--- config.mk ---
export PLATFORM = asap7
export DESIGN_NAME = dht11_controller
export DESIGN_NICKNAME = d
export VERILOG_FILES = /design/src/rtl/dht11_pkg.sv /design/src/rtl/dht11_us_tick.sv /design/src/rtl/dht11_controller.sv
export SDC_FILE = /design/constraint.sdc
export NUM_CORES = 1
export LEC_CHECK = 0
export BUFFER_PORTS_ARGS = -buffer_cell BUFx2_ASAP7_75t_R
export CAP_MARGIN = 20
export CORE_ASPECT_RATIO = 0.5
export CORE_UTILIZATION = 36
export CORNER = WC
export DETAILED_ROUTE_END_ITERATION = 8
export PLACE_DENSITY = 0.6
export SYNTH_ARGS = -nofsm -noshare
export SYNTH_HDL_FRONTEND = slang
export SYNTH_SLANG_ARGS = --single-unit
--- constraint.sdc ---
# times in ps, capacitances in fF
create_clock -name clk -period 1361 [get_ports clk]
set_input_delay 68.05 -clock clk [delete_from_list [all_inputs] [get_ports clk]]
set_output_delay 68.05 -clock clk [all_outputs]
set_load 10 [all_outputs]
--- src/rtl/dht11_pkg.sv ---
// Shared types and default timing for the DHT11 single-wire read controller.
package dht11_pkg;

  localparam int START_LOW_US  = 18000;
  localparam int TIMEOUT_US    = 100;
  localparam int BIT_THRESH_US = 40;
  localparam int FRAME_BITS    = 40;
  localparam int DATA_BITS     = 32;

  typedef enum logic [3:0] {
    ST_IDLE,
    ST_START_LOW,
    ST_RELEASE,
    ST_RESP_LOW,
    ST_RESP_HIGH,
    ST_BIT_LOW,
    ST_BIT_HIGH,
    ST_CHECK,
    ST_ERROR
  } state_t;

  // Sensor checksum: plain 8-bit wrap-around sum of the four data bytes.
  function automatic logic [7:0] frame_sum(input logic [DATA_BITS-1:0] d);
    return d[31:24] + d[23:16] + d[15:8] + d[7:0];
  endfunction

endpackage

--- src/rtl/dht11_us_tick.sv ---
// Free-running microsecond timebase: one-cycle tick every CLKS_PER_US clocks.
module us_tick #(
  parameter int CLKS_PER_US = 50
) (
  input  logic clk,
  input  logic reset,
  output logic tick
);

  localparam int            CW   = (CLKS_PER_US > 1) ? $clog2(CLKS_PER_US) : 1;
  localparam logic [CW-1:0] TERM = CW'(CLKS_PER_US - 1);

  logic [CW-1:0] cnt_q;

  // NOTE: sequential state uses non-blocking assignments so every flop sees pre-edge values.
  always_ff @(posedge clk) begin
    if (reset)              cnt_q <= '0;
    else if (cnt_q == TERM) cnt_q <= '0;
    else                    cnt_q <= cnt_q + 1'b1;
  end

  assign tick = (cnt_q == TERM);

endmodule

--- src/rtl/dht11_controller.sv ---
// One complete DHT11 read: start pulse, response preamble, 40 timed bits, latched bytes.
// Define DHT11_CHECKSUM_EN to reject frames whose checksum byte does not match.
module dht11_controller #(
  parameter int CLK_FREQ_HZ   = 50_000_000,
  parameter int START_LOW_US  = dht11_pkg::START_LOW_US,
  parameter int TIMEOUT_US    = dht11_pkg::TIMEOUT_US,
  parameter int BIT_THRESH_US = dht11_pkg::BIT_THRESH_US
) (
  input  logic       clk,
  input  logic       reset,
  input  logic       start,
  input  logic       dht_in,
  output logic       dht_oe,
  output logic       busy,
  output logic       done,
  output logic       error,
  output logic [7:0] hum_int,
  output logic [7:0] hum_dec,
  output logic [7:0] temp_int,
  output logic [7:0] temp_dec
);

  import dht11_pkg::*;

  localparam int          CLKS_PER_US = CLK_FREQ_HZ / 1_000_000;
  localparam logic [15:0] START_CNT   = 16'(START_LOW_US);
  localparam logic [15:0] TMO_CNT     = 16'(TIMEOUT_US);
  localparam logic [15:0] THR_CNT     = 16'(BIT_THRESH_US);
  localparam logic [5:0]  LAST_BIT    = 6'(FRAME_BITS - 1);

  logic tick;

  us_tick #(.CLKS_PER_US(CLKS_PER_US)) u_tick (
    .clk   (clk),
    .reset (reset),
    .tick  (tick)
  );

  // Pin synchronizer plus one history flop for edge detection; idle line is pulled up.
  logic sync1_q, sync2_q, prev_q;
  logic rise, fall;

  always_ff @(posedge clk) begin
    if (reset) begin
      sync1_q <= 1'b1;
      sync2_q <= 1'b1;
      prev_q  <= 1'b1;
    end else begin
      sync1_q <= dht_in;
      sync2_q <= sync1_q;
      prev_q  <= sync2_q;
    end
  end

  assign rise = sync2_q & ~prev_q;
  assign fall = ~sync2_q & prev_q;

  state_t               state_q, state_d;
  logic [15:0]          us_q, us_now;
  logic [5:0]           bit_idx_q;
  logic [DATA_BITS-1:0] data_sr_q;
  logic                 timeout, bit_val, csum_ok;
  logic                 accept, shift_en, latch_en, set_err;

  // us_now is the count including this cycle's tick, so a pulse of W us measures exactly W.
  assign us_now  = (tick && (us_q != 16'hFFFF)) ? us_q + 16'd1 : us_q;
  assign timeout = (us_now >= TMO_CNT);
  assign bit_val = (us_now > THR_CNT);

`ifdef DHT11_CHECKSUM_EN
  logic [7:0] csum_sr_q;
  assign csum_ok = (csum_sr_q == frame_sum(data_sr_q));
`else
  assign csum_ok = 1'b1;
`endif

  always_ff @(posedge clk) begin
    if (reset) state_q <= ST_IDLE;
    else       state_q <= state_d;
  end

  // NOTE: state_d gets a default before the case so no path infers a latch.
  always_comb begin
    state_d = state_q;
    unique case (state_q)
      ST_IDLE:      if (start) state_d = ST_START_LOW;
      ST_START_LOW: if (us_now >= START_CNT) state_d = ST_RELEASE;
      ST_RELEASE:   if (timeout) state_d = ST_ERROR; else if (fall) state_d = ST_RESP_LOW;
      ST_RESP_LOW:  if (timeout) state_d = ST_ERROR; else if (rise) state_d = ST_RESP_HIGH;
      ST_RESP_HIGH: if (timeout) state_d = ST_ERROR; else if (fall) state_d = ST_BIT_LOW;
      ST_BIT_LOW:   if (timeout) state_d = ST_ERROR; else if (rise) state_d = ST_BIT_HIGH;
      ST_BIT_HIGH: begin
        if (timeout)   state_d = ST_ERROR;
        else if (fall) state_d = (bit_idx_q == LAST_BIT) ? ST_CHECK : ST_BIT_LOW;
      end
      ST_CHECK:     state_d = csum_ok ? ST_IDLE : ST_ERROR;
      ST_ERROR:     state_d = ST_IDLE;
      default:      state_d = ST_IDLE;
    endcase
  end

  always_comb begin
    dht_oe   = 1'b0;
    busy     = 1'b1;
    accept   = 1'b0;
    shift_en = 1'b0;
    latch_en = 1'b0;
    set_err  = 1'b0;
    case (state_q)
      ST_IDLE: begin
        busy   = 1'b0;
        accept = start;
      end
      ST_START_LOW: dht_oe   = 1'b1;
      ST_BIT_HIGH:  shift_en = fall & ~timeout;
      ST_CHECK:     latch_en = csum_ok;
      ST_ERROR:     set_err  = 1'b1;
      default:      ;
    endcase
  end

  always_ff @(posedge clk) begin
    if (reset)                   us_q <= '0;
    else if (state_d != state_q) us_q <= '0;
    else                         us_q <= us_now;
  end

  // The first 32 bits are data; the last 8 are the checksum and never enter data_sr_q.
  always_ff @(posedge clk) begin
    if (reset) begin
      bit_idx_q <= '0;
      data_sr_q <= '0;
    end else if (accept) begin
      bit_idx_q <= '0;
    end else if (shift_en) begin
      bit_idx_q <= bit_idx_q + 6'd1;
      if (!bit_idx_q[5]) data_sr_q <= {data_sr_q[DATA_BITS-2:0], bit_val};
    end
  end

`ifdef DHT11_CHECKSUM_EN
  always_ff @(posedge clk) begin
    if (reset)                      csum_sr_q <= '0;
    else if (shift_en && bit_idx_q[5]) csum_sr_q <= {csum_sr_q[6:0], bit_val};
  end
`endif

  always_ff @(posedge clk) begin
    if (reset) begin
      done     <= 1'b0;
      error    <= 1'b0;
      hum_int  <= '0;
      hum_dec  <= '0;
      temp_int <= '0;
      temp_dec <= '0;
    end else begin
      done <= latch_en;
      if (accept)       error <= 1'b0;
      else if (set_err) error <= 1'b1;
      if (latch_en) {hum_int, hum_dec, temp_int, temp_dec} <= data_sr_q;
    end
  end

endmodule

* After elaboration in Yosys (flattened, before gate mapping) *
Cells that the tools add are included.

word-level totals
  register bits = 101
  input bits = 4
  output and inout port bits = 36

cells by class
  $add $sub $neg = 3
  $lt $le $gt $ge = 3
  eq/ne operators = 12
  mux-type cells = 21
  bitwise logic cells = 8
  reductions and logical operators = 6

operator list
  operator                                                                               number
  4-bit two-way mux                                                                      12
  4-bit case mux with 7 select lines                                                     1
  16-bit by 1-bit adder with 16-bit output, second input constant                        1
  4-bit by 3-bit == test with 1-bit output, second input constant                        4
  16-bit by 15-bit greater-or-equal comparator with 1-bit output, second input constant  1
  16-bit by 7-bit greater-or-equal comparator with 1-bit output, second input constant   1
  16-bit by 6-bit > comparator with 1-bit output, second input constant                  1
  16-bit two-way mux                                                                     1
  16-bit inequality test, second input constant                                          1
  6-bit by 1-bit adder with 6-bit output, second input constant                          2
  6-bit == test, second input constant                                                   2
  4-bit by 2-bit == test with 1-bit output, second input constant                        2
  1-bit two-way mux                                                                      6
  2-bit OR reduction                                                                     3
  1-bit inverter                                                                         5
  4-bit by 1-bit == test with 1-bit output, second input constant                        1
  4-bit == test, second input constant                                                   1
  4-bit logical NOT                                                                      1
  4-bit inequality test                                                                  1
  1-bit AND                                                                              3
  3-bit AND reduction                                                                    1
  2-bit two-way mux                                                                      1
  1-bit logical AND                                                                      1

* Logic depth before layout (Yosys ltp) *
  word-level depth = 8
  depth in mapped cells = 14

* Modules after synthesis *
A second synthesis with hierarchy kept.

unflattened totals
  cells, all modules = 629
  area, all modules = 78.090 um2

modules (own cells, without submodules)
  module            instances  cells an instance  area an instance (um2)  sequential area each (um2)
  dht11_controller  1          604                74.533                  27.702
  us_tick           1          25                 3.558                   1.750

* Worst setup path after synthesis *
Ideal clock, no wire load.

  kind = reg2reg
  start = reg us_q[7]
  end = reg data_sr_q[11]
  data arrival time = 693.0 ps
  data required time = 1,333.4 ps
  setup slack = 640.4 ps
  stages on the path, launching flop included = 15
  buffers on the path = 5
  period minus slack after synthesis = 720.6 ps
  cells stage by stage = DFFHQNx1 -> BUFx6f -> OR5x1 -> BUFx6f -> OR3x2 -> AND3x2 -> XNOR2x1 -> OR3x1 -> OR4x2 -> OR3x1 -> BUFx6f -> BUFx4f -> NAND2x1 -> OA211x2 -> BUFx2

on the way
  longest elaborated chain between the ends = 8
  elaborated cells on any way between the ends = 9
  classes of those cells = 1 x add/sub; 1 x order compare; 1 x eq/ne; 2 x mux; 2 x bitwise; 2 x reduce/logical

RTL lines
  item                                                                              line                     text
  from (decl)                                                                       dht11_controller.sv:59   logic [15:0] us_q, us_now;
  from (signal assigned)                                                            dht11_controller.sv:125  else us_q <= us_now;
  branches (longest 2 deep; another with 16-bit by 1-bit adder with 16-bit output)  -
  16-bit two-way mux *                                                              dht11_controller.sv:66   assign us_now = (tick && (us_q != 16'hFFFF)) ? us_q + 16'd1 : us_q;
  16-bit by 7-bit greater-or-equal comparator with 1-bit output *                   dht11_controller.sv:67   assign timeout = (us_now >= TMO_CNT);
  1-bit inverter *                                                                  dht11_controller.sv:115  ST_BIT_HIGH: shift_en = fall & ~timeout;
  1-bit AND *                                                                       dht11_controller.sv:115
  1-bit two-way mux *                                                               dht11_controller.sv:109  case (state_q)
  3-bit AND reduction (no source line) *                                            -
  to (signal assigned)                                                              dht11_controller.sv:137  if (!bit_idx_q[5]) data_sr_q <= {data_sr_q[DATA_BITS-2:0], bit_val};
  to (decl)                                                                         dht11_controller.sv:61   logic [DATA_BITS-1:0] data_sr_q;

Every way passes the cells marked *.
A chain may end at the register's enable or synchronous reset.

* Worst setup path in the final report *
  start = reg us_q[7]
  end = reg data_sr_q[0]

on the way
  longest elaborated chain between the ends = 8
  elaborated cells on any way between the ends = 10
  classes of those cells = 1 x add/sub; 2 x order compare; 1 x eq/ne; 2 x mux; 2 x bitwise; 2 x reduce/logical

RTL lines
  item                                                                              line
  branches (longest 2 deep; another with 16-bit by 1-bit adder with 16-bit output)  -
  16-bit two-way mux *                                                              dht11_controller.sv:66
  16-bit by 7-bit greater-or-equal comparator with 1-bit output                     dht11_controller.sv:67
  1-bit inverter                                                                    dht11_controller.sv:115
  1-bit AND                                                                         dht11_controller.sv:115
  1-bit two-way mux                                                                 dht11_controller.sv:109
  3-bit AND reduction (no source line)                                              -

Marks and branches as above.

==> impl.org <==
** Clock network
- Clock insertion delay at the later pin of the skew report :: between 90 and 100 ps
- Sink count of the clock tree :: between 100 and 150
- In this run the clock root is driven by a BUFx4_ASAP7_75t_R.
- No sink is reached through more buffers than the 2 on the longest clock path.
- After clock tree synthesis, the clock-pin slew on the worst setup and hold paths is between 40 and 50 ps.
- After clock tree synthesis, the flow added hold-fix buffers numbering 1.
- Buffers added to address setup during post-CTS repair amount to 0.
- The number of clock buffers added by TritonCTS is 9.
- The number of gates resized after CTS was 0.
- TritonCTS built the clock tree.
- The clock tree synthesis step divided the H-tree into 3 levels.

** Cells and area
- Final Net Count :: between 500 and 600
- In the final layout, the share of cells above drive strength 1 is 0.3596.
- For this run, the number of standard cells in the final layout without fillers is between 600 and 700.
- Area of all sequential standard cells :: a little under 30 um^2
- Final cell utilization of the core :: 0.3748
- The number of antenna diodes in the final layout is 0.
- Area used by multi-input combinational logic :: about 33 um^2
- Fill cells in the final layout number 915.
- Synth-to-layout area growth :: 0.3593%

** Floorplan
- For this configuration, the core starts out at a cell density of 0.3734.
- The die is 22.13 um wide.
- From bottom edge to top edge, the die measures approximately 12 um.
- In this run the standard cell core region covers around 200 um^2.
- Die ar. :: approximately 270 um^2
- Total number of placement rows :: 36
- Number of I/O pins :: 40

** Place
- Placed Instances :: 600
- Routability-driven placement finished with a final weighted congestion of 0.5546.
- The count of buffers added on input and output ports is 39.
- After legalization and detailed placement, the total HPWL measured between 700 and 800 um.

** STA
- For the pin with the worst max-slew slack, the measured transition is about 270 ps.
- Max-slew violation count :: 0
- For the final routed database, the setup TNS stands at 0 ps.
- On the final layout, the worst clock skew is around 7 ps.
- Hold_ws :: 10.50 ps
- Slew Limit Headroom :: 0.1700
- Total of endpoints with negative setup slack in the final report :: 0
- Setup repair after global routing missed its margin :: no
- Share of the cycle needed by the critical path after routing :: 0.6157
- After layout, the minimum clock period comes to 837.9 ps.
- Number of endpoints with negative hold slack in the final report :: 0
- Highest achievable clock rate :: around 1200 MHz

** Run status
- The flow ran to the end, and the final reports show no timing, DRC or antenna violations.

** Global route
- Via count of the first global-routing pass :: 3972
- The first global-routing pass estimated around 1800 um of wire.
- In the global route stage, overall resource usage came out at 0.05186.
- Largest net degree at the start of global routing :: 49
- Summed over all layers, the global routing overflow is 0.

** Setup path
- Worst reg2reg path startpoint :: us_q[7]$_SDFF_PP0_
- The worst setup path is captured at a flip-flop.
- The worst setup path is launched from a flip-flop.
- Along the worst path, the maximum fanout reaches 33.
- Worst setup path start :: us_q[7]$_SDFF_PP0_
- The critical path in this run is classified as reg -> reg.
- Register-to-register path setup slack :: approximately 520 ps
- Following the worst setup path forward leads to its endpoint at data_sr_q[0]$_SDFFE_PP0P_.
- For the worst flop-to-flop path, the logic depth is 10.
- Signal arrival time at the worst endpoint :: around 930 ps
- At the worst endpoint, the required time is 1454 ps.
- The endpoint identified for the worst register-to-register timing path is data_sr_q[0]$_SDFFE_PP0P_.

** Route
- After detailed routing, the average wire length per cell comes to between 1.5 and 2 um.
- Remaining antenna violation count after routing :: 0
- The detailed router put a total of 496 um of wire on M2.
- Per-cell via count in the routed design :: 6.990
- Number of iterations in the first detailed-routing pass :: 4
- The routed layout has approximately 4300 vias.
- For this run, design rule violations remaining after detail routing come to 0.
- Wires add up to between 1000 and 1500 um.
- After detailed routing, the M4 layer carries between 70 and 80 um of wire.
- First-iteration detailed-routing DRC count :: roughly 130
- Total M3 wirelength after detailed routing :: roughly 520 um

** Yosys
- Of all cell types, the one taking the most synthesized area is DFFHQNx1_ASAP7_75t_R.
- Synth top area cells :: DFFHQNx1_ASAP7_75t_R (40%), OA211x2_ASAP7_75t_R (11%), BUFx2_ASAP7_75t_R (9.1%), NAND2x1_ASAP7_75t_R (7.4%), INVx1_ASAP7_75t_R (4.4%)
- Share of synthesized area occupied by flip-flops and latches :: 0.4039
- Synthesis handed over a netlist of just under 600 instances.
- Of the post-synthesis cell area, the dominant cell type holds 0.4039.
- Primary FF master, synth :: DFFHQNx1_ASAP7_75t_R
- Unique cell type count in the Yosys netlist :: 38
- For this run, the number of Yosys warnings is 1.
- Fraction of registers with async set/reset :: 0
- In this run the cell area of the synthesized design comes to ~73 um^2.
- Total of flip-flops plus latches after synthesis :: between 100 and 150
- A synthesized cell averages about 0.13 um^2.
- Number of nets in the synthesized netlist :: between 500 and 600

** Flow run
- Max-cap violations in this run came to 0.

** Power
- Across the VDD grid, the largest voltage drop is about 0.66 mV.
- Dividing total power by cell area gives a power density of 1639 nW/um^2.
- Static leakage :: roughly 1000 nW

** Hold path
- Counting instances, the worst hold path has a depth of 2.
- Hold WC Path Type :: in -> reg
## worst min path at each step
stage | end | startpoint | slack, ps
after floorplan | sync2_q$_SDFF_PP1_ | sync1_q$_SDFF_PP1_ | 67
after global placement | sync2_q$_SDFF_PP1_ | sync1_q$_SDFF_PP1_ | 71
after detailed placement | sync2_q$_SDFF_PP1_ | sync1_q$_SDFF_PP1_ | 70
after CTS | sync1_q$_SDFF_PP1_ | reset | 7
after global routing | sync1_q$_SDFF_PP1_ | reset | 4
final | sync1_q$_SDFF_PP1_ | reset | 11
## synthesized netlist by cell type (7+ instances only)
cell	n
DFFHQNx1_ASAP7_75t_R	101
BUFx2_ASAP7_75t_R	91
INVx1_ASAP7_75t_R	73
OA211x2_ASAP7_75t_R	69
NAND2x1_ASAP7_75t_R	62
OR3x1_ASAP7_75t_R	30
AND2x2_ASAP7_75t_R	27
AND3x1_ASAP7_75t_R	17
AND4x1_ASAP7_75t_R	11
NOR2x1_ASAP7_75t_R	11
OR2x2_ASAP7_75t_R	9
OR4x1_ASAP7_75t_R	8
OA21x2_ASAP7_75t_R	7
OAI21x1_ASAP7_75t_R	7
XOR2x2_ASAP7_75t_R	7
## state kept, by name, indices dropped and copies added, names as in the netlist
signal,flops
data_sr_q,32
hum_int,8
prev_q,1
sync1_q,1
hum_dec,8
bit_idx_q,6
temp_dec,8
u_tick.cnt_q,6
state_q,4
us_q,16
done,1
temp_int,8
error,1
sync2_q,1
## cells by family (layout without fill, tap and decap cells)
group	Yosys count	in the layout	synth area share
AOI/OAI and AO/OA	103	103	0.1730
and+or+nand+nor	193	193	0.2458
adders and majority gates	1	1	0.001800
buffers and inverters	171	134	0.1468
DFF	101	101	0.4039
xor gates and xnor gates	13	13	0.02879
## cell type report
| class | count | share of cell area |
|---|---|---|
| clock inverters | 3 | 0.007372 |
| inverters | 73 | 0.04383 |
| repair buffers | 45 | 0.04483 |
| multi-input cells | 310 | 0.4477 |
| flip-flops and latches | 101 | 0.4025 |
| well taps | 72 | 0.02869 |
| clock buffers | 13 | 0.02510 |
## per-layer routing
layer  share of wire  global-route usage  vias to the layer above
M1                 -                   -                     1803
M2              0.44              0.1263                     2309
M3              0.46             0.09459                      160
M4             0.068             0.02000                       41
M5             0.026             0.01348                        0
M6                 0                   0                        0
M7                 0                   0                        -
## per-stage QoR
stage | instance area (um^2) | setup slack, ps | total power, mW
floorplan | 72.91 | 640.4 | 0.07683
global placement | 70.73 | 538.0 | 0.07710
detailed placement | 70.73 | 530.9 | 0.07710
CTS | 73.18 | 522.6 | 0.1209
global route | 73.18 | 499.5 | 0.1231
finish | 73.18 | 523.1 | 0.1199
## critical path, cell delays in order (launching register included)
cell and delay, ps:
DFFHQNx1_ASAP7_75t_R 125, OR5x1_ASAP7_75t_R 129, OR3x2_ASAP7_75t_R 86, AND3x2_ASAP7_75t_R 38, XNOR2x1_ASAP7_75t_R 38, OR3x1_ASAP7_75t_R 54, OR4x2_ASAP7_75t_R 85, OR3x1_ASAP7_75t_R 50
BUFx2_ASAP7_75t_R 92, OR4x1_ASAP7_75t_R 75, OA211x2_ASAP7_75t_R 55
## power breakdown
group / switching (mW) / internal [mW]
clock network: 0.0239 / 0.0219
registers: 0.000512 / 0.0689
logic: 0.00225 / 0.00139
## layout by cell type, fill, tap and decap left out, types with 11 or more instances in the layout
master                  n
INVx1_ASAP7_75t_R      72
OR3x1_ASAP7_75t_R      30
BUFx2_ASAP7_75t_R      46
AND2x2_ASAP7_75t_R     27
NOR2x1_ASAP7_75t_R     11
DFFHQNx1_ASAP7_75t_R  101
AND4x1_ASAP7_75t_R     11
AND3x1_ASAP7_75t_R     17
NAND2x1_ASAP7_75t_R    62
OA211x2_ASAP7_75t_R    69
Power figures use the tool's default switching activity.
